--- src/rtl/reg_decoder_scan.sv ---
// Registered SEL_W-to-2^SEL_W one-hot decoder with a self-sweeping scan mode.
// Latency: 1 cycle from an accepted select or scan_start to out_onehot/out_valid.
// Backpressure: in_ready drops while a sweep runs or a scan_start is pending.
//
// Ports:
//   clk, rst_n              clock, asynchronous active-low reset
//   in_valid/in_ready/in_sel  direct-mode select handshake
//   scan_start, scan_abort  begin a sweep (from IDLE) / terminate it (in SCAN)
//   scan_busy, scan_done    sweep in progress / one-cycle pulse at sweep end
//   out_valid, out_sel      one-cycle pulse on each new code / current binary code
//   out_onehot              decoded output, bit out_sel set
// Build option: define DECODER_ACTIVE_LOW_EN for a one-cold out_onehot (reset
// value all ones); timing and every other output are unchanged.
module reg_decoder_scan #(
    parameter int SEL_W = 4,
    parameter int DWELL = 15
) (
    input  logic                  clk,
    input  logic                  rst_n,
    input  logic                  in_valid,
    output logic                  in_ready,
    input  logic [SEL_W-1:0]      in_sel,
    input  logic                  scan_start,
    input  logic                  scan_abort,
    output logic                  scan_busy,
    output logic                  scan_done,
    output logic                  out_valid,
    output logic [SEL_W-1:0]      out_sel,
    output logic [(2**SEL_W)-1:0] out_onehot
);

    localparam int OUT_W = 2 ** SEL_W;
    localparam int CNT_W = $clog2(DWELL) + 1;

    localparam logic [CNT_W-1:0] DWELL_LAST = CNT_W'(DWELL - 1);
    localparam logic [SEL_W-1:0] SEL_LAST   = SEL_W'(OUT_W - 1);

`ifdef DECODER_ACTIVE_LOW_EN
    localparam logic [OUT_W-1:0] ONEHOT_RST = '1;
`else
    localparam logic [OUT_W-1:0] ONEHOT_RST = '0;
`endif

    typedef enum logic {
        IDLE = 1'b0,
        SCAN = 1'b1
    } state_t;

    state_t           state;
    logic [CNT_W-1:0] dwell_cnt;

    // The decoded pattern is built from the binary code rather than shifting
    // the previous pattern, so the one-cold build needs no special shift fill.
    function automatic logic [OUT_W-1:0] decode(input logic [SEL_W-1:0] sel);
        logic [OUT_W-1:0] v;
        v      = '0;
        v[sel] = 1'b1;
`ifdef DECODER_ACTIVE_LOW_EN
        return ~v;
`else
        return v;
`endif
    endfunction

    // scan_start takes priority over a coincident direct request, so ready
    // is withheld in that cycle and the request stays with the producer.
    assign in_ready = (state == IDLE) && !scan_start;

    always_ff @(posedge clk or negedge rst_n) begin
        if (!rst_n) begin
            state      <= IDLE;
            dwell_cnt  <= '0;
            out_sel    <= '0;
            out_onehot <= ONEHOT_RST;
            out_valid  <= 1'b0;
            scan_busy  <= 1'b0;
            scan_done  <= 1'b0;
        end else begin
            out_valid <= 1'b0;
            scan_done <= 1'b0;
            case (state)
                IDLE: begin
                    if (scan_start) begin
                        state      <= SCAN;
                        dwell_cnt  <= '0;
                        out_sel    <= '0;
                        out_onehot <= decode('0);
                        out_valid  <= 1'b1;
                        scan_busy  <= 1'b1;
                    end else if (in_valid) begin
                        out_sel    <= in_sel;
                        out_onehot <= decode(in_sel);
                        out_valid  <= 1'b1;
                    end
                end
                SCAN: begin
                    if (scan_abort) begin
                        // Abort beats a step or finish landing in the same cycle;
                        // the current code stays on the output.
                        state     <= IDLE;
                        dwell_cnt <= '0;
                        scan_busy <= 1'b0;
                    end else if (dwell_cnt == DWELL_LAST) begin
                        dwell_cnt <= '0;
                        if (out_sel != SEL_LAST) begin
                            out_sel    <= out_sel + SEL_W'(1);
                            out_onehot <= decode(out_sel + SEL_W'(1));
                            out_valid  <= 1'b1;
                        end else begin
                            // Last code keeps driving after the sweep; no wrap.
                            state     <= IDLE;
                            scan_busy <= 1'b0;
                            scan_done <= 1'b1;
                        end
                    end else begin
                        dwell_cnt <= dwell_cnt + CNT_W'(1);
                    end
                end
                default: state <= IDLE;
            endcase
        end
    end

endmodule

--- config.mk ---
export PLATFORM = ihp-sg13g2
export DESIGN_NAME = reg_decoder_scan
export DESIGN_NICKNAME = d
export VERILOG_FILES = /design/src/rtl/reg_decoder_scan.sv
export SDC_FILE = /design/constraint.sdc
export NUM_CORES = 1
export LEC_CHECK = 0
export BUFFER_PORTS_ARGS = -buffer_cell sg13g2_buf_2
export CORE_MARGIN = 24
export CORE_UTILIZATION = 55
export CTS_CLUSTER_SIZE = 6
export DETAILED_ROUTE_END_ITERATION = 8
export PLACE_DENSITY = 0.81
export SLEW_MARGIN = 20
export SYNTH_ARGS = -nofsm -noshare
export SYNTH_HDL_FRONTEND = slang
export SYNTH_SLANG_ARGS = --single-unit
--- constraint.sdc ---
create_clock -name clk -period 2.8 [get_ports clk]
set_input_delay 0 -clock clk [delete_from_list [all_inputs] [get_ports clk]]
set_output_delay 0 -clock clk [all_outputs]
set_load 0.01 [all_outputs]
* Word-level counts from Yosys, hierarchy flattened
Cells that the tools add are included.
** Storage, ports and cells
- Register bits after elaboration :: 29
- Bits in latches :: 0
- RAM bits :: 0
- Bits in read-only memories :: 0
- Bits of input ports :: 9
- Output and inout bits :: 24
- Word-level logic and storage cells :: 68
- Memories kept :: 0
** Cells by class
- $add $sub $neg :: 2
- Multiply operators :: 0
- Div/mod/pow operators :: 0
- $lt $le $gt $ge :: 4
- Equality and inequality tests :: 9
- Shift-type cells :: 0
- Mux-type cells :: 39
- Bitwise operators :: 1
- Reduce and logical (&&, ||, !) cells :: 6
** Operators by type and width (number)
- 16-bit two-way mux :: 5
- 16-bit case mux with 2 select lines :: 1
- 4-bit two-way mux :: 5
- 1-bit two-way mux :: 18
- 5-bit two-way mux :: 3
- 4-bit by 5-bit less-than comparator with 1-bit output (second input constant) :: 2
- 5-bit case mux with 2 select lines :: 1
- 1-bit demux with 4-bit select :: 2
- 4-bit by 1-bit greater-or-equal comparator with 1-bit output (second input constant) :: 2
- 4-bit case mux with 2 select lines :: 1
- 3-bit != test (second input constant) :: 2
- 1-bit case mux with 2 select lines :: 3
- 5-bit by 1-bit adder with 5-bit output (second input constant) :: 1
- 5-bit by 4-bit equality test with 1-bit output (second input constant) :: 1
- 4-bit by 1-bit adder with 4-bit output (second input constant) :: 1
- 2-bit by 1-bit != test with 1-bit output (second input constant) :: 2
- 2-bit != test (second input constant) :: 2
- 4-bit != test (second input constant) :: 1
- 4-bit AND reduction :: 1
- 1-bit logical AND :: 3
- 3-bit by 2-bit != test with 1-bit output (second input constant) :: 1
- 3-bit AND reduction :: 1
- 1-bit logical NOT :: 1
- 1-bit inverter :: 1

* Depth between registers and ports, before layout
Gate-level depths: netlist of run 1.
- Depth in word-level cells :: 9
- Mapped depth :: 7
- Depth with buffers taken out :: 5

* Worst setup path after synthesis of run 1
Ideal clock, no wire load.
- Path kind :: register -> register
- Start :: reg out_sel[3]
- End :: reg out_onehot[12]
- Library setup time :: 0.118 ns
- Data arrival time :: 0.958 ns
- Data required time :: 2.682 ns
- Slack :: 1.724 ns
- Stages on the path, launching flop included :: 7
- Path buffers :: 2
- Clock period less this slack :: 1.076 ns
- Cell sequence :: dfrbpq_1 and4_2 nor2_2 a21o_1 buf_8 buf_16 mux2_1
** On the way
- Cells in the longest elaborated chain, start to end :: 9
- Elaborated cells on any way between the ends :: 13
- Those cells by class :: add/sub (1); order compare (2); eq/ne (2); mux (6); reduce/logical (2)
** RTL lines
- start: declaration :: line 28 : output logic [SEL_W-1:0] out_sel,
- start signal: assignment :: line 91 : out_sel <= in_sel;
- start signal: assignment :: line 106 : out_sel <= out_sel + SEL_W'(1);
- 4-bit by 1-bit adder with 4-bit output :: line 107 : out_onehot <= decode(out_sel + SEL_W'(1));
- 4-bit by 5-bit less-than comparator with 1-bit output (implied by the code) / 4-bit by 1-bit greater-or-equal comparator with 1-bit output (equally long branches) :: line 57 : v[sel] = 1'b1;
- 1-bit logical AND (implied by the code) :: line 57
- 1-bit two-way mux (implied by the code) :: line 57
- 1-bit demux with 4-bit select :: line 57
- 16-bit two-way mux :: line 105 : if (out_sel != SEL_LAST) begin
- 16-bit two-way mux :: line 103 : end else if (dwell_cnt == DWELL_LAST) begin
- 16-bit two-way mux :: line 97 : if (scan_abort) begin
- 16-bit case mux with 2 select lines :: line 81 : case (state)
- end signal: assignment :: line 87 : out_onehot <= decode('0);
- end signal: assignment :: line 92 : out_onehot <= decode(in_sel);
- end signal: assignment :: line 107
- end: declaration :: line 29 : output logic [(2**SEL_W)-1:0] out_onehot
Parallel ways exist; a longest one is shown, timed or not. The select of a mux whose other input is x is not followed.
A chain may end at the register's enable or synchronous reset.

* Worst setup path in the final report of run 1
- Start :: reg dwell_cnt[0]
- End :: reg out_onehot[15]
** On the way
- Cells in the longest elaborated chain, start to end :: 3
** RTL lines
- start: declaration :: line 50 : logic [CNT_W-1:0] dwell_cnt;
- start signal: assignment :: line 116 : dwell_cnt <= dwell_cnt + CNT_W'(1);
- 5-bit by 4-bit equality test with 1-bit output :: line 103
- 2-bit by 1-bit != test with 1-bit output (no source line)
- 4-bit AND reduction (no source line)
Every way passes these cells.

==> results of run 1 <==
[power by group through the flow]
stage	clock [mW]	combinational (mW)	sequential [mW]
final	0.217	0.184	0.644
after global routing	0.243	0.202	0.648
after CTS	0.224	0.185	0.644
after detailed placement	0	0.183	0.649
after global placement	0	0.179	0.647
after floorplan	0	0.120	0.651
[state kept, by name, summed over array words and instances (netlist names)]
register and count:
dwell_cnt 5, out_onehot 16, scan_busy 1, out_sel 4, out_valid 1, state 1, scan_done 1
[worst max-delay path, delay by kind of cell, from the launching register on]
family	cells	cell delay (ns)
compound gates	1	0.21
buf+inv	1	0.24
flops	1	0.23
mux	1	0.21
simple gates	2	0.32
[per-layer routing]
layer | global-route usage (%) | vias to the layer above
Metal1 | - | 738
Metal4 | 0 | 2
Metal2 | 13.5 | 686
Metal5 | 0 | -
Metal3 | 8.63 | 45
[worst paths after layout]
kind | slack, ns | to | depth (start not counted) | from
min in group asynchronous | 0.33 | out_onehot[4] | 2 | rst_n
min reg2reg | 0.30 | out_onehot[0] | 2 | out_onehot[0]
max reg2reg | 1.48 | out_onehot[15] | 5 | dwell_cnt[0]
max in group asynchronous | 1.95 | out_sel[1] | 4 | rst_n
min | 0.02 | state | 2 | scan_start
max | 1.48 | out_onehot[15] | 5 | dwell_cnt[0]
[synthesized netlist by cell type]
library cell	count
sg13g2_a21o_1	8
sg13g2_a21oi_1	3
sg13g2_a221oi_1	1
sg13g2_a22oi_1	2
sg13g2_and2_1	4
sg13g2_and3_1	1
sg13g2_and4_1	1
sg13g2_and4_2	1
sg13g2_buf_1	3
sg13g2_buf_16	1
sg13g2_buf_2	3
sg13g2_buf_4	1
sg13g2_buf_8	2
sg13g2_dfrbpq_1	29
sg13g2_inv_1	7
sg13g2_inv_2	1
sg13g2_mux2_1	19
sg13g2_nand2_1	8
sg13g2_nand2b_1	6
sg13g2_nand3_1	8
sg13g2_nand3b_1	4
sg13g2_nand4_1	8
sg13g2_nor2_1	12
sg13g2_nor2_2	2
sg13g2_nor2b_1	4
sg13g2_nor3_1	5
sg13g2_nor4_1	3
sg13g2_o21ai_1	13
sg13g2_or2_1	7
sg13g2_or3_1	1
sg13g2_or4_1	3
sg13g2_xnor2_1	1
sg13g2_xor2_1	3
[through the flow]
stage / std cells / setup WS (ns) / power, mW
floorplan: 175 / 1.72 / 0.770
global placement: 211 / 1.53 / 0.826
detailed placement: 211 / 1.49 / 0.832
CTS: 224 / 1.48 / 1.05
global route: 224 / 1.37 / 1.09
finish: 224 / 1.48 / 1.05
[kinds of logic (layout without fill, tap and decap cells)]
family | Yosys count | count (layout) | synth area share [%]
simple gates | 78 | 78 | 24.4
flops | 29 | 29 | 46.5
compound gates | 27 | 27 | 9.27
mux | 19 | 19 | 11.3
buf+inv | 18 | 67 | 6.60
xor+xnor | 4 | 4 | 1.90
[final cells by class]
class / instances / share of cell area, %
clock inverters: 3 / 0.473
clock buffers: 9 / 3.78
repair buffers: 47 / 11.8
flip-flops and latches: 29 / 41.1
multi-input cells: 128 / 41.5
inverters: 8 / 1.31
[cell usage in the layout (no fill, tap or decap), drive strengths merged, types with 5 or more instances in the layout]
cell type | synthesis | final
nor3 | 5 | 5
nand4 | 8 | 8
a21o | 8 | 8
nand2 | 8 | 8
buf | 10 | 55
dfrbpq | 29 | 29
inv | 8 | 11
nand2b | 6 | 6
o21ai | 13 | 13
mux2 | 19 | 19
nand3 | 8 | 8
nor2 | 14 | 14
or2 | 7 | 7
==> flow_summary.toml, run 1 <==
[die]
io-pin-count = 33
initial_core_util_pct = 57.1
nWellTaps = 0
rows = 19
floorplan.die.width_um = 123
fp.coreArea_mm2 = 0.00534
die-height_um = 123
die-area_mm2 = 0.0150

[cts]
h_tree_depth = 3
clk-insertion-delay-late_ns = 0.22
cts_sinks = 29
clock_tree.buffer_depth = 2
hold_buffers = 1
tritoncts = "built"
cts.reportedPaths.clkPinSlew_ns = 0.04
cts_setup_buffers = 0
cts_repair_resize_count = 0
root_buffer = "sg13g2_buf_4"
numCtsBuffers = 9

[drt]
totalWireLength_um = 5780
detailedRoute.firstPassIterationCount = 4
metal3_length_um = 2700
detailedRoute.firstIterationViolations = 90
avgRoutedWirePerCell_um = 25.8
detail_route.drc_violations = 0
routed.top_layer = "Metal5"
ant_nets = 0
vias = 1471
via_density_per_instance = 6.57
routedLengthmetal2_um = 2850
metal4_wire_length_um = 223

[worst_setup_path]
critical_path.cell_chain = "nor2_2 > and4_1 > a21o_1 > buf_1 > mux2_1"
critPathMaxFanout = 8
critPathRequiredTime_ns = 2.90
worst-endpoint-arrival_ns = 1.43
critical_path.max_stage_delay_ns = 0.24
cp-start-kind = "flop"
timing_worst_setup_path_type = "flop to flop"
timing.critical_path.to_type = "flop"
cpMaxStageDelayCell = "sg13g2_and4_1"

[min_path]
hold_path.class = "primary input to flop"

[timing]
final.min_clock_period_ns = 1.32
fmax_mhz = 756
timing.max_slew.rel_slack_pct = 89.4
post-route-period-util_pct = 47.3
maxSlewViolCount = 0
finalSetupTns_ns = 0
setup-violations-final = 0
grt_setup_unrepaired = "no"
finalHoldViolCount = 0
worst_case_hold_slack_ns = 0.0222
worstMarginPinSlew_ns = 0.266
clock-skew-final_ns = 0.00368
fanout_violations = 0

[job]
maxCapViolations = 0

[placement]
dp.final_hpwl_um = 4540
routabilityCongestion = 0.497
numPortBuffers = 32
placed_area_mm2 = 0.00329

[logic_synthesis]
synth_seq_cells = 29
syn_area_per_cell_um2 = 17.4
synth_cell_types = 33
netlist_instances = 175
netlist.area_leader.share_pct = 46.5
synth_top_area_cell = "sg13g2_dfrbpq_1"
synth.cell_area_mm2 = 0.00305
syn-num-nets = 184
synth-seq-area-share_pct = 46.5
synth_top_cells_by_area = "sg13g2_dfrbpq_1 47%, sg13g2_mux2_1 11%, sg13g2_o21ai_1 3.9%, sg13g2_a21o_1 3.3%, sg13g2_nand4_1 2.9%"
synth-warning-count = 1

[global_routing]
grt_overflow_total = 0
antenna_found_initial = 0
overall_fraction_of_global_route_tracks_in_use_pct = 5.40
via_count_of_the_first_global_routing_pass = 1457
global_route_wire_length_before_repair_um = 9020
grt_max_degree = 9

[power_and_ir_drop]
power_density_mw_per_mm2 = 303
power.switching_mw = 0.219
combinationalPowerShare_pct = 17.6
p_int_mw = 0.826
clkPwrFrac_pct = 20.8
vdd.ir_drop.worst_mv = 2.26
seq_power_share_pct = 61.6
p_sw_share_pct = 20.9
static-leakage-power_nw = 138

[cells_and_area]
stdcell_area_mm2 = 0.00345
multi_input_area_mm2 = 0.00143
post_layout_util_pct = 64.6
syn2layout_area_growth_pct = 13.1
nets = 232
num_antenna_cells = 0
share_of_layout_cells_above_drive_strength_1_pct = 20.1
filler_cell_count = 265
seqCellArea_mm2 = 0.00142

[status]
run_status = "completed"
Note: power is estimated with default switching activity, not from simulation.
==> run 2, diff against run 1 <==
CORE_UTILIZATION = 51   (was 55)
PLACE_DENSITY = 0.79   (was 0.81)
clock period = 1.2 ns   (was 2.8 ns; I/O delays follow)
==> flow_summary.toml, run 2 (synthesis gave the netlist of run 1 again) <==
[cells_and_area]
flip_flop_count_of_the_largest_register_all_copies_and_words_added = 16
filler_cell_count = 292
seqCellArea_mm2 = 0.00142
multi_input_area_mm2 = 0.00143
top_regs = "out_onehot: 16 flops, dwell_cnt: 5 flops, out_sel: 4 flops"
syn2layout_area_growth_pct = 14.3
post_layout_util_pct = 62.9
registers.top_by_ff_count = "out_onehot"
share_of_layout_cells_above_drive_strength_1_pct = 22.3
stdcell_area_mm2 = 0.00349
num_antenna_cells = 0
mostFrequentLayoutCells = "38 x sg13g2_buf_2, 29 x sg13g2_dfrbpq_1, 19 x sg13g2_mux2_1, 14 x sg13g2_buf_1, 13 x sg13g2_o21ai_1"
nets = 237
layout.cells.most_common = "sg13g2_buf_2"

[timing]
grt_setup_unrepaired = "no"
setup-violations-final = 0
clock-skew-final_ns = 0.00421
finalHoldViolCount = 0
finalSetupTns_ns = 0
post-route-period-util_pct = 92.7
setup_slack_ns = 0.0875
final.min_clock_period_ns = 1.11
maxSlewViolCount = 0
timing.max_slew.rel_slack_pct = 87.6
fanout_violations = 0
worstMarginPinSlew_ns = 0.310
fmax_mhz = 899
worst_case_hold_slack_ns = 0.0141

[worst_setup_path]
cpMaxStageDelayCell = "sg13g2_dfrbpq_1"
critPathRequiredTime_ns = 1.31
cp-start-kind = "flop"
r2r_slack_ns = 0.09
critPathMaxFanout = 7
timing.critical_path.to_type = "flop"
rr_startpoint = "dwell_cnt[0]"
worst_r2r_path_depth = 5
timing_worst_setup_path_type = "flop to flop"
critical_path.max_stage_delay_ns = 0.23
critical_path.cell_chain = "nor2_2 > and4_1 > a21o_1 > buf_2 > mux2_1"
crit-reg2reg-capture = "out_onehot[14]"
worst-endpoint-arrival_ns = 1.22
sum_of_buffers_and_inverters_on_the_critical_path = 1
cp_top_family = "simple AND/OR/NAND/NOR gates"
timing.critical_path.from = "dwell_cnt[0]"

[cts]
cts.reportedPaths.clkPinSlew_ns = 0.04
root_buffer = "sg13g2_buf_4"
numCtsBuffers = 9
clk-insertion-delay-late_ns = 0.23
cts_setup_buffers = 0
hold_buffers = 0
tritoncts = "built"
cts_repair_resize_count = 0
h_tree_depth = 3
cts_sinks = 29
clock_tree.buffer_depth = 2

[die]
floorplan.die.width_um = 125
die-area_mm2 = 0.0157
rows = 19
fp.coreArea_mm2 = 0.00555
nWellTaps = 0
initial_core_util_pct = 55.0
die-height_um = 125
io-pin-count = 33

[drt]
metal4_wire_length_um = 204
routedLengthmetal2_um = 3050
detailedRoute.firstPassIterationCount = 4
ant_nets = 0
routed.top_layer = "Metal5"
totalWireLength_um = 6150
detail_route.drc_violations = 0
via_density_per_instance = 6.56
detailedRoute.firstIterationViolations = 102
metal3_length_um = 2900
vias = 1503
avgRoutedWirePerCell_um = 26.9

[min_path]
hold_path.class = "primary input to asynchronous set/reset pin"

[job]
maxCapViolations = 0

[power_and_ir_drop]
power_density_mw_per_mm2 = 712
static-leakage-power_nw = 147
vdd.ir_drop.worst_mv = 7.05

[global_routing]
antenna_found_initial = 0
overall_fraction_of_global_route_tracks_in_use_pct = 5.63
via_count_of_the_first_global_routing_pass = 1518
grt_overflow_total = 0
global_route_wire_length_before_repair_um = 9730
grt_max_degree = 9

[placement]
dp.final_hpwl_um = 4880
placed_area_mm2 = 0.00334
placement.setup.worst_slack_ns = 0.0381
numPortBuffers = 32
routabilityCongestion = 0.507

[status]
run_status = "completed"
## run 2: cell types whose count changed in the layout (fill, tap and decap cells not counted)
cell / change
sg13g2_dlygate4sd3_1: -1
sg13g2_buf_2: +6
## run 2: through the flow
stage	cells	power (mW)
6_report	229	2.48
5_1_grt	229	2.59
4_1_cts	229	2.49
3_5_place_dp	217	1.96
3_3_place_gp	217	1.94
2_1_floorplan	175	1.80
## run 2: worst max path at each step
stage                           to  slack, ns  cells past startpoint
finish              out_onehot[14]       0.09                      5
global route        out_onehot[14]      0.006                      5
CTS                 out_onehot[14]       0.03                      5
detailed placement  out_onehot[14]       0.04                      5
global placement     out_onehot[2]        0.1                      5
floorplan           out_onehot[12]       0.12                      6
## run 2: layer usage
layer   vias to the layer above  track usage [%]
Metal5                        -                0
Metal4                        2                0
Metal3                       57             9.21
Metal2                      694             13.8
Metal1                      750                -
## run 2: final cells by class
class,instances,area share (%)
multi-input combinational,128,41.0
sequential,29,40.7
timing repair buffer,52,12.8
clock buffer,9,3.74
inverter,8,1.30
clock inverter,3,0.468
## run 2: power by group
group | total [mW] | internal, mW | switching [mW]
Sequential | 1.49 | 1.44 | 0.0449
Clock | 0.528 | 0.281 | 0.247
Combinational | 0.469 | 0.215 | 0.254
Total | 2.48 | 1.94 | 0.546
